===== src/rtl/nibble_serial_add_ctrl.sv =====
// Serial wide adder/subtractor: feeds an external 4-bit ripple adder one nibble per clock,
// LSB first, and collects the wide sum behind valid/ready handshakes on both sides.
module nibble_serial_add_ctrl #(
    parameter int NIBBLES = 4
) (
    input  logic                   CLK,
    input  logic                   RST,
    input  logic                   IN_VALID,
    output logic                   IN_READY,
    input  logic [4*NIBBLES-1:0]   OP_A,
    input  logic [4*NIBBLES-1:0]   OP_B,
    input  logic                   OP_CIN,
    input  logic                   SUB,
    output logic [3:0]             ADD_A,
    output logic [3:0]             ADD_B,
    output logic                   ADD_CIN,
    input  logic [3:0]             ADD_SUM,
    input  logic                   ADD_COUT,
    output logic                   OUT_VALID,
    input  logic                   OUT_READY,
    output logic [4*NIBBLES-1:0]   RESULT,
    output logic                   COUT,
    output logic                   OVF
);

    localparam int W     = 4 * NIBBLES;
    localparam int IDX_W = (NIBBLES > 1) ? $clog2(NIBBLES) : 1;
    localparam logic [IDX_W-1:0] LAST_IDX = IDX_W'(NIBBLES - 1);

    typedef enum logic [1:0] {
        IDLE = 2'd0,
        RUN  = 2'd1,
        DONE = 2'd2
    } state_t;

    state_t             state_q, state_d;
    logic [W-1:0]       a_q, a_d;
    logic [W-1:0]       b_q, b_d;
    logic               carry_q, carry_d;
    logic               msb_a_q, msb_a_d;
    logic               msb_b_q, msb_b_d;
    logic [IDX_W-1:0]   idx_q, idx_d;
    logic [W-1:0]       result_q, result_d;
    logic               cout_q, cout_d;
    logic               ovf_q, ovf_d;
    logic               out_valid_q, out_valid_d;

    // State and datapath registers
    always_ff @(posedge CLK or posedge RST) begin
        if (RST) begin
            state_q     <= IDLE;
            a_q         <= '0;
            b_q         <= '0;
            carry_q     <= 1'b0;
            msb_a_q     <= 1'b0;
            msb_b_q     <= 1'b0;
            idx_q       <= '0;
            result_q    <= '0;
            cout_q      <= 1'b0;
            ovf_q       <= 1'b0;
            out_valid_q <= 1'b0;
        end else begin
            state_q     <= state_d;
            a_q         <= a_d;
            b_q         <= b_d;
            carry_q     <= carry_d;
            msb_a_q     <= msb_a_d;
            msb_b_q     <= msb_b_d;
            idx_q       <= idx_d;
            result_q    <= result_d;
            cout_q      <= cout_d;
            ovf_q       <= ovf_d;
            out_valid_q <= out_valid_d;
        end
    end

    // Next-state and datapath update
    always_comb begin
        state_d     = state_q;
        a_d         = a_q;
        b_d         = b_q;
        carry_d     = carry_q;
        msb_a_d     = msb_a_q;
        msb_b_d     = msb_b_q;
        idx_d       = idx_q;
        result_d    = result_q;
        cout_d      = cout_q;
        ovf_d       = ovf_q;
        out_valid_d = out_valid_q;

        case (state_q)
            IDLE: begin
                if (IN_VALID) begin
                    // Subtraction is A + ~B + 1, so B is inverted once here and the +1 rides in on the carry.
                    a_d     = OP_A;
                    b_d     = SUB ? ~OP_B : OP_B;
                    carry_d = SUB ? 1'b1 : OP_CIN;
                    msb_a_d = OP_A[W-1];
                    msb_b_d = SUB ? ~OP_B[W-1] : OP_B[W-1];
                    idx_d   = '0;
                    state_d = RUN;
                end else begin
                    state_d = IDLE;
                end
            end
            RUN: begin
                a_d = {4'h0, a_q[W-1:4]};
                b_d = {4'h0, b_q[W-1:4]};
                result_d[{idx_q, 2'b00} +: 4] = ADD_SUM;
                carry_d = ADD_COUT;
                idx_d   = idx_q + IDX_W'(1);
                if (idx_q == LAST_IDX) begin
                    cout_d      = ADD_COUT;
                    ovf_d       = (msb_a_q == msb_b_q) && (ADD_SUM[3] != msb_a_q);
                    out_valid_d = 1'b1;
                    state_d     = DONE;
                end else begin
                    state_d = RUN;
                end
            end
            DONE: begin
                if (OUT_READY) begin
                    out_valid_d = 1'b0;
                    state_d     = IDLE;
                end else begin
                    state_d = DONE;
                end
            end
            default: begin
                out_valid_d = 1'b0;
                state_d     = IDLE;
            end
        endcase
    end

    // Adder operands are only presented while a nibble is in flight
    always_comb begin
        if (state_q == RUN) begin
            ADD_A   = a_q[3:0];
            ADD_B   = b_q[3:0];
            ADD_CIN = carry_q;
        end else begin
            ADD_A   = 4'h0;
            ADD_B   = 4'h0;
            ADD_CIN = 1'b0;
        end
    end

    assign IN_READY  = (state_q == IDLE);
    assign OUT_VALID = out_valid_q;
    assign RESULT    = result_q;
    assign COUT      = cout_q;
    assign OVF       = ovf_q;

endmodule


===== config.mk =====
export PLATFORM = ihp-sg13g2
export DESIGN_NAME = nibble_serial_add_ctrl
export DESIGN_NICKNAME = d
export VERILOG_FILES = /design/src/rtl/nibble_serial_add_ctrl.sv
export SDC_FILE = /design/constraint.sdc
export NUM_CORES = 1
export LEC_CHECK = 0
export ABC_AREA = 1
export BUFFER_PORTS_ARGS = -buffer_cell sg13g2_buf_2
export CORE_MARGIN = 22
export CORE_UTILIZATION = 25
export CTS_CLUSTER_DIAMETER = 30
export DETAILED_ROUTE_END_ITERATION = 10
export HOLD_SLACK_MARGIN = 0.08
export PLACE_DENSITY = 0.48
export SYNTH_ARGS = -nofsm -noshare
export SYNTH_HDL_FRONTEND = slang
export SYNTH_SLANG_ARGS = --single-unit

===== constraint.sdc =====
create_clock -name CLK -period 2.4 [get_ports CLK]
set_input_delay 0.72 -clock CLK [delete_from_list [all_inputs] [get_ports CLK]]
set_output_delay 0.72 -clock CLK [all_outputs]
set_load 0.03 [all_outputs]

==> results.py, run 1 <==
metrics = {
    "synthesis": {
        "syn_nets": 392,
        "synthFlopType": "dfrbpq_1",
        "synthCells": 349,
        "synth_area_sq_um": 5280,
        "synth_top_area_share_pct": 53.9,
        "synth.yosys.seq_area_share_pct": 53.9,
        "netlist-cell-type-count": 20,
        "syn_avg_cell_area_sq_um": 15.1,
        "synth.area.top_cells": "dfrbpq_1, nand2_1, nand3_1, o21ai_1, xnor2_1",
        "yosysTopAreaCell": "dfrbpq_1",
        "postSynthRegisterBits": 58,
        "yosysWarnings": 1,
    },
    "die": {
        "dieHeight_microns": 189,
        "ios": 72,
        "num_rows": 38,
        "fp.dieArea_sq_um": 35800,
        "start_util_pct": 25.3,
        "die_w_microns": 189,
        "nWellTaps": 0,
        "core-area_sq_um": 20800,
    },
    "sta": {
        "hold_viol": 0,
        "rsz0062_at_grt": "no",
        "maxSlewHeadroom_pct": 90.5,
        "setup_viol_count_final": 0,
        "finalMaxSlewViolations": 0,
        "fin_crit_sh_pct": 72.9,
        "worstMarginPinSlew_ns": 0.237,
        "skew_ns": 0.00445,
        "drv_fanout": 1,
        "max_freq_mhz": 572,
        "hold_ws_ns": 0.288,
        "fin_crit_ns": 1.75,
        "setup_tns_ns": 0,
    },
    "clocking": {
        "path_clk_slew_ns": 0.03,
        "cts_tree": "done",
        "ctsResizeCount": 0,
        "clock_latency_ns": 0.29,
        "root_buffer": "buf_8",
        "cts_setup_buffers": 0,
        "clock_path_buffers": 2,
        "clkSinkCount": 58,
        "ctsHoldBuffers": 0,
        "cts_buffers": 17,
        "htreeDepth": 4,
    },
    "critical_path": {
        "cp_slowest_cell": "dfrbpq_1",
        "start_kind": "flop",
        "crit_arrival_ns": 1.03,
        "crit_required_ns": 1.68,
        "path_class": "reg -> out",
        "max_stage_delay_ns": 0.25,
        "endpoint_kind": "output pin",
        "critPathTopFamily": "buffers and inverters",
        "r2r-start": "state_q[1]",
        "crit_start": "state_q[1]",
        "crit_chain": "inv_2 -> nand2_2 -> buf_1 -> nor2b_1 -> buf_2",
        "critPathMaxFanout": 7,
        "path_buf_inv": 3,
    },
    "placement": {
        "dp_cells": 436,
        "gp_congestion": 0.510,
        "place_area_sq_um": 5980,
        "dpl.hpwl_microns": 9030,
        "io_buffer_count": 71,
    },
    "drt": {
        "drc": 0,
        "antenna_left": 0,
        "wl_metal4_microns": 30,
        "drt_iter0_drc": 94,
        "wl_per_cell_microns": 24.7,
        "avgViaCountPerCell": 5.26,
        "vias": 2415,
        "wl_metal3_microns": 5270,
        "routed_wirelength_microns": 11300,
        "drt_first_pass_iters": 4,
        "wl_metal2_microns": 6010,
        "dr.max_layer_used": "Metal4",
    },
    "hold_path": {
        "hp-start": "RESULT[6]",
        "hold_class": "reg -> reg",
    },
    "power": {
        "p_clk_share_pct": 28.9,
        "combPwrFrac_pct": 28.2,
        "power_mw": 4.77,
        "leakage_nw": 911,
        "internal-power_mw": 3.39,
        "sw_frac_of_total_pct": 28.9,
        "seqPwrFrac_pct": 42.9,
        "pwr_density_cell_nw_per_um2": 705,
        "ir_drop_uv": 8440,
        "net-switching-power_mw": 1.38,
    },
    "final_layout": {
        "nFillCells": 1424,
        "final_cell_mix": "nand2_1, buf_2, dfrbpq_1",
        "layout.cells.non_filler": 459,
        "fin_nets": 498,
        "diodes": 0,
        "final_common_cell": "nand2_1",
        "postLayoutCellArea_sq_um": 6760,
        "synthToLayoutAreaGrowth_pct": 28.1,
        "drive_gt1_share_pct": 22.2,
    },
    "global_routing": {
        "grt_max_degree": 17,
        "grt_pass1_vias": 2733,
        "grt_use_total_pct": 4.50,
        "grt_overflow_total": 0,
        "antenna_found_initial": 0,
        "grt_pass1_wl_microns": 17800,
    },
    "status": {
        "violations": "fanout limit",
        "status": "finished, violations left",
    },
    "run": {
        "drv_cap": 0,
    },
}
==> kinds of logic (layout without fill, tap and decap cells) <==
family,count (synthesis),after routing,share of synthesized area (%)
simple gates,208,208,30.7
flops,58,58,53.9
buf+inv,36,146,5.64
compound gates,31,31,5.40
xor+xnor,16,16,4.40
==> registers in the layout (all words and copies together), names as in the netlist <==
signal,flops
RESULT,16
a_q,16
b_q,16
idx_q,2
state_q,2
COUT,1
OUT_VALID,1
OVF,1
carry_q,1
msb_a_q,1
msb_b_q,1
==> metrics by stage <==
step	utilization, %	setup WS (ns)
after floorplan	-	0.455
after detailed placement	28.7	0.835
after CTS	32.5	0.610
after global routing	32.5	0.521
after global placement	28.7	0.875
final	32.5	0.651
==> tightest hold or removal path, cell delays in order (launching register included) <==
cell and delay [ns]:
dfrbpq_1 0.17, nand2_1 0.04, o21ai_1 0.04
==> final timing paths <==
| path | to | slack [ns] | depth (start not counted) |
|---|---|---|---|
| max | ADD_A[2] | 0.65 | 5 |
| min in group asynchronous | a_q[13] | 0.77 | 2 |
| max in group asynchronous | carry_q | 1.16 | 4 |
| min reg2reg | RESULT[6] | 0.29 | 2 |
| max reg2reg | RESULT[14] | 1.16 | 8 |
| min | RESULT[6] | 0.29 | 2 |
==> final cells by class <==
class                   instances  area [sq um]  share of cell area (%)
clock buffers                  17           749                    11.1
multi-input cells             255          2140                    31.6
flip-flops and latches         58          2840                    42.0
clock inverters                 6          32.7                   0.483
repair buffers                103           878                    13.0
inverters                      20           120                    1.77
==> cells in the mapped netlist, types with 3 or more instances <==
cell,instances
nand2_2,5
inv_1,16
nand2_1,150
buf_2,12
inv_2,3
dfrbpq_1,58
a21oi_1,5
nor2_1,10
o21ai_1,25
nor2_2,4
nand3_1,26
nor2b_1,11
xnor2_1,14
==> metal layers <==
layer,vias up,global-route usage (%)
Metal1,1353,-
Metal2,1050,10.8
Metal3,12,7.57
Metal4,0,0
Metal5,-,0
==> power by group through the flow <==
stage                     Sequential [mW]  Combinational [mW]  Clock, mW
final                                2.05                1.34       1.38
after global routing                 2.08                1.53       1.44
after CTS                            2.05                1.37       1.40
after detailed placement             2.06                1.37          0
after global placement               2.06                1.36          0
after floorplan                      2.16               0.835          0
(Power assumes the default switching activity.)
==> run 2: changes to the inputs <==
==> constraint.sdc (replaced) <==
create_clock -name CLK -period 1.82 [get_ports CLK]
set_input_delay 0.546 -clock CLK [delete_from_list [all_inputs] [get_ports CLK]]
set_output_delay 0.546 -clock CLK [all_outputs]
set_load 0.03 [all_outputs]
==> run 2 against run 1 <==
Against the previous run:
- the run still ends with fanout limit unresolved
- clock skew is essentially flat
- clock-buffer cell count stayed put
- combinational power is 33% higher
- wire length grew 0.52%
- total power increased by 32%
- cell count grew 0.44%
- non-clock buffer count up 2
- sequential share of layout area fell by 0.20 points
- register-to-register slack got worse by 0.67 ns
- first-iteration DRC count rose by 9.6%
- die area did not move
- critical path depth did not move
- critical path type unchanged
- largest cell class unchanged
- largest power group unchanged
==> results.py, run 2 (synthesized netlist as in run 1, its figures left out) <==
metrics = {
    "placement": {
        "dp_slack_ns": 0.413,
        "gp_congestion": 0.511,
        "dpl.hpwl_microns": 9090,
        "io_buffer_count": 71,
    },
    "sta": {
        "hold_ws_ns": 0.286,
        "hold_viol": 0,
        "worstMarginPinSlew_ns": 0.230,
        "setup_ws_ns": 0.134,
        "setup_viol_count_final": 0,
        "fin_crit_sh_pct": 92.6,
        "drv_fanout": 1,
        "finalMaxSlewViolations": 0,
        "setup_tns_ns": 0,
        "rsz0062_at_grt": "no",
        "skew_ns": 0.00408,
        "max_freq_mhz": 593,
        "fin_crit_ns": 1.69,
        "maxSlewHeadroom_pct": 90.8,
    },
    "final_layout": {
        "diodes": 0,
        "drive_gt1_share_pct": 22.6,
        "synthToLayoutAreaGrowth_pct": 28.7,
        "fin_nets": 500,
        "nFillCells": 1424,
        "final_common_cell": "nand2_1",
        "regArea_sq_um": 2840,
        "final_cell_mix": "nand2_1, buf_2, dfrbpq_1",
        "multiInputGateArea_sq_um": 2140,
    },
    "critical_path": {
        "crit_arrival_ns": 1.14,
        "start_kind": "flop",
        "cp_slowest_cell": "dfrbpq_1",
        "crit_chain": "inv_2 -> nand2_2 -> buf_1 -> nor2b_1 -> buf_2",
        "r2r-start": "state_q[0]",
        "endpoint_kind": "output pin",
        "critPathMaxFanout": 8,
        "path_class": "reg -> out",
        "max_stage_delay_ns": 0.25,
        "r2r_end": "a_q[9]",
        "reg2reg_depth": 8,
        "reg2reg_setup_slack_ns": 0.49,
        "crit_required_ns": 1.27,
    },
    "power": {
        "pwr_density_cell_nw_per_um2": 925,
        "power_mw": 6.29,
        "ir_drop_uv": 30000,
        "leakage_nw": 910,
    },
    "clocking": {
        "clock_latency_ns": 0.29,
        "cts_tree": "done",
        "clkSinkCount": 58,
        "root_buffer": "buf_8",
        "htreeDepth": 4,
        "cts_buffers": 17,
        "clock_path_buffers": 2,
        "ctsResizeCount": 0,
        "cts_setup_buffers": 0,
        "path_clk_slew_ns": 0.03,
        "ctsHoldBuffers": 0,
    },
    "die": {
        "ios": 72,
        "fp.dieArea_sq_um": 35800,
        "start_util_pct": 25.3,
        "nWellTaps": 0,
        "core-area_sq_um": 20800,
        "num_rows": 38,
        "dieHeight_microns": 189,
        "die_w_microns": 189,
    },
    "hold_path": {
        "holdPathEnd": "RESULT[8]",
        "hold_class": "reg -> reg",
        "hp-start": "RESULT[8]",
        "min_path_cells": 2,
    },
    "run": {
        "drv_cap": 0,
    },
    "drt": {
        "wl_per_cell_microns": 24.7,
        "vias": 2390,
        "drt_iter0_drc": 103,
        "routed_wirelength_microns": 11400,
        "avgViaCountPerCell": 5.18,
        "drt_first_pass_iters": 4,
        "antenna_left": 0,
        "drc": 0,
    },
    "status": {
        "violations": "fanout limit",
        "status": "finished, violations left",
    },
    "global_routing": {
        "grt_overflow_total": 0,
        "grt_pass1_vias": 2673,
        "grt_max_degree": 17,
        "antenna_found_initial": 0,
        "grt_use_total_pct": 4.50,
        "grt_pass1_wl_microns": 17700,
    },
}
==> run 2: cell count changes in the layout (fill, tap and decap cells not counted), sizes merged <==
cell and change:
buf +2
==> run 2: metal layers <==
layer / track usage, % / wire length, microns
Metal5: 0 / 0
Metal3: 7.31 / 5240
Metal2: 11.1 / 6090
Metal4: 0 / 42
==> run 2: area by class of cell <==
cell class,count,area share [%]
multi-input combinational,255,31.5
sequential,58,41.8
inverter,20,1.76
clock inverter,6,0.481
clock buffer,17,11.0
timing repair buffer,105,13.4
==> run 2: worst max-delay path: cells and delay by family (launching register included) <==
kind,cells,cell delay (ns)
buffers and inverters,3,0.38
DFF,1,0.25
and+or+nand+nor,2,0.21
==> run 2: power breakdown <==
part	total [mW]	switching, mW	internal [mW]
sequential	2.70	0.177	2.52
clock	1.81	0.488	1.32
combinational	1.78	1.15	0.633
total	6.29	1.81	4.47
==> run 2: how the worst max path moves through the flow <==
stage	startpoint	to	slack (ns)	cells after the start
final	state_q[1]	ADD_A[0]	0.13	5
after global routing	state_q[1]	ADD_A[0]	0.005	5
after global placement	IN_VALID	a_q[9]	0.47	7
after CTS	state_q[1]	ADD_A[0]	0.1	5
after floorplan	RST	COUT	0.05	1
after detailed placement	state_q[1]	ADD_A[0]	0.41	5
==> run 2: metrics by stage <==
step | utilization, % | instance area, sq um | instances
final | 32.6 | 6790 | 461
after global routing | 32.6 | 6790 | 461
after CTS | 32.6 | 6790 | 461
after detailed placement | 28.9 | 6010 | 438
after global placement | 28.9 | 6010 | 438
after floorplan | - | 5280 | 349
==> run 3: changes to the inputs <==
--- a/config.mk
+++ b/config.mk
@@ -7,12 +7,14 @@
 export LEC_CHECK = 0
 export ABC_AREA = 1
 export BUFFER_PORTS_ARGS = -buffer_cell sg13g2_buf_2
+export CORE_ASPECT_RATIO = 1.4
 export CORE_MARGIN = 22
 export CORE_UTILIZATION = 25
 export CTS_CLUSTER_DIAMETER = 30
 export DETAILED_ROUTE_END_ITERATION = 10
 export HOLD_SLACK_MARGIN = 0.08
-export PLACE_DENSITY = 0.48
+export PLACE_DENSITY = 0.49
+export SETUP_SLACK_MARGIN = 0.02
 export SYNTH_ARGS = -nofsm -noshare
 export SYNTH_HDL_FRONTEND = slang
 export SYNTH_SLANG_ARGS = --single-unit
==> constraint.sdc (replaced) <==
create_clock -name CLK -period 1.4 [get_ports CLK]
set_input_delay 0.42 -clock CLK [delete_from_list [all_inputs] [get_ports CLK]]
set_output_delay 0.42 -clock CLK [all_outputs]
set_load 0.03 [all_outputs]
==> run 3 against run 2 <==
Against the previous run:
- the flow still finishes with violations (fanout limit)
- combinational power up 39%
- critical path depth stayed put
- clock skew barely moved
- sequential share of layout area fell by 0.57 points
- cell count up 1.1%
- worst hold slack better by 0.00088 ns
- sequential cell count did not move
- first-iteration DRC count fell by 14%
- cell area increased by 1.4%
- critical endpoint is now ADD_B[2]
==> results.py, run 3 (synthesized netlist as in run 1, its figures left out) <==
metrics = {
    "drt": {
        "drc": 0,
        "drt_iter0_drc": 89,
        "avgViaCountPerCell": 5.32,
        "wl_per_cell_microns": 25.1,
        "vias": 2479,
        "antenna_left": 0,
        "drt_first_pass_iters": 4,
        "routed_wirelength_microns": 11700,
    },
    "sta": {
        "drv_fanout": 1,
        "rsz0062_at_grt": "yes",
        "maxSlewHeadroom_pct": 90.0,
        "hold_viol": 0,
        "fin_crit_sh_pct": 94.2,
        "setup_ws_ns": 0.0809,
        "setup_tns_ns": 0,
        "fin_crit_ns": 1.32,
        "skew_ns": 0.00397,
        "worstMarginPinSlew_ns": 0.250,
        "max_freq_mhz": 758,
        "setup_viol_count_final": 0,
        "hold_ws_ns": 0.287,
        "finalMaxSlewViolations": 0,
    },
    "hold_path": {
        "hold_class": "reg -> reg",
        "hp-start": "RESULT[0]",
        "holdPathEnd": "RESULT[0]",
        "min_path_cells": 2,
    },
    "critical_path": {
        "start_kind": "flop",
        "r2r_end": "RESULT[12]",
        "path_class": "reg -> out",
        "r2r-start": "state_q[1]",
        "reg2reg_setup_slack_ns": 0.21,
        "endpoint_kind": "output pin",
        "reg2reg_depth": 9,
        "crit_arrival_ns": 0.90,
        "critPathMaxFanout": 7,
        "crit_required_ns": 0.98,
    },
    "placement": {
        "io_buffer_count": 71,
        "gp_congestion": 0.520,
        "dpl.hpwl_microns": 9350,
        "dp_slack_ns": 0.206,
    },
    "die": {
        "num_rows": 45,
        "start_util_pct": 25.3,
        "nWellTaps": 0,
        "ios": 72,
        "dieHeight_microns": 216,
        "core-area_sq_um": 20800,
        "fp.dieArea_sq_um": 36000,
        "die_w_microns": 167,
    },
    "run": {
        "drv_cap": 0,
    },
    "final_layout": {
        "fin_nets": 505,
        "final_common_cell": "nand2_1",
        "fin_util_pct": 33.1,
        "synthToLayoutAreaGrowth_pct": 30.6,
        "drive_gt1_share_pct": 24.7,
        "diodes": 0,
        "final_cell_mix": "nand2_1, buf_2, dfrbpq_1",
    },
    "clocking": {
        "root_buffer": "buf_8",
        "cts_tree": "done",
        "clock_latency_ns": 0.29,
        "clkSinkCount": 58,
        "htreeDepth": 4,
        "clock_path_buffers": 2,
        "cts_buffers": 17,
        "path_clk_slew_ns": 0.03,
        "ctsHoldBuffers": 0,
    },
    "status": {
        "violations": "fanout limit",
        "status": "finished, violations left",
    },
    "global_routing": {
        "antenna_found_initial": 0,
        "grt_pass1_wl_microns": 17900,
        "grt_pass1_vias": 2684,
        "grt_overflow_total": 0,
        "grt_max_degree": 17,
        "grt_use_total_pct": 4.59,
    },
    "power": {
        "ir_drop_uv": 14300,
        "power_mw": 8.36,
        "leakage_nw": 908,
        "pwr_density_cell_nw_per_um2": 1210,
    },
}
[run 3: where the power goes]
group | internal, mW | switching, mW
sequential | 3.28 | 0.232
clock | 1.72 | 0.646
combinational | 0.925 | 1.56
[run 3: worst max-delay path by stage]
stage / startpoint / endpoint / slack, ns / cells past startpoint
2_1_floorplan: state_q[1] / ADD_A[0] / 0.22 / 4
3_3_place_gp: SUB / b_q[1] / 0.22 / 6
3_5_place_dp: SUB / b_q[1] / 0.21 / 6
4_1_cts: state_q[1] / ADD_B[3] / 0.02 / 5
5_1_grt: state_q[1] / ADD_A[2] / 0.01 / 5
6_report: state_q[1] / ADD_B[2] / 0.08 / 5
[run 3: routing by layer]
layer,track usage [%],wire [microns],vias up
Metal5,0,0,-
Metal4,0,106,0
Metal3,6.65,4810,18
Metal2,12.5,6760,1080
Metal1,-,-,1381
[run 3: final cells by class]
cell class                      count  area [sq um]
Inverter                           20           125
Clock inverter                      6          32.7
Clock buffer                       17           749
Timing Repair Buffer              110           983
Multi-Input combinational cell    255          2160
Sequential cell                    58          2840
Fill cell                        1410         13900
[run 3: critical path, stage by stage (launching register included)]
cell and delay, ns:
dfrbpq_2 0.19, inv_4 0.05, nand2_2 0.09, buf_8 0.10, nor2b_1 0.06, buf_2 0.12
[run 3: stage by stage]
stage / instance area (sq um) / cells
6_report: 6890 / 466
5_1_grt: 6890 / 466
4_1_cts: 6840 / 465
3_5_place_dp: 6030 / 440
3_3_place_gp: 6030 / 440
2_1_floorplan: 5280 / 349
[run 3: what timing repair did]
item                       CTS  global route
gates resized for setup      1             9
setup endpoints to repair    4             9
setup buffers                2             1
pin swaps                    1             1
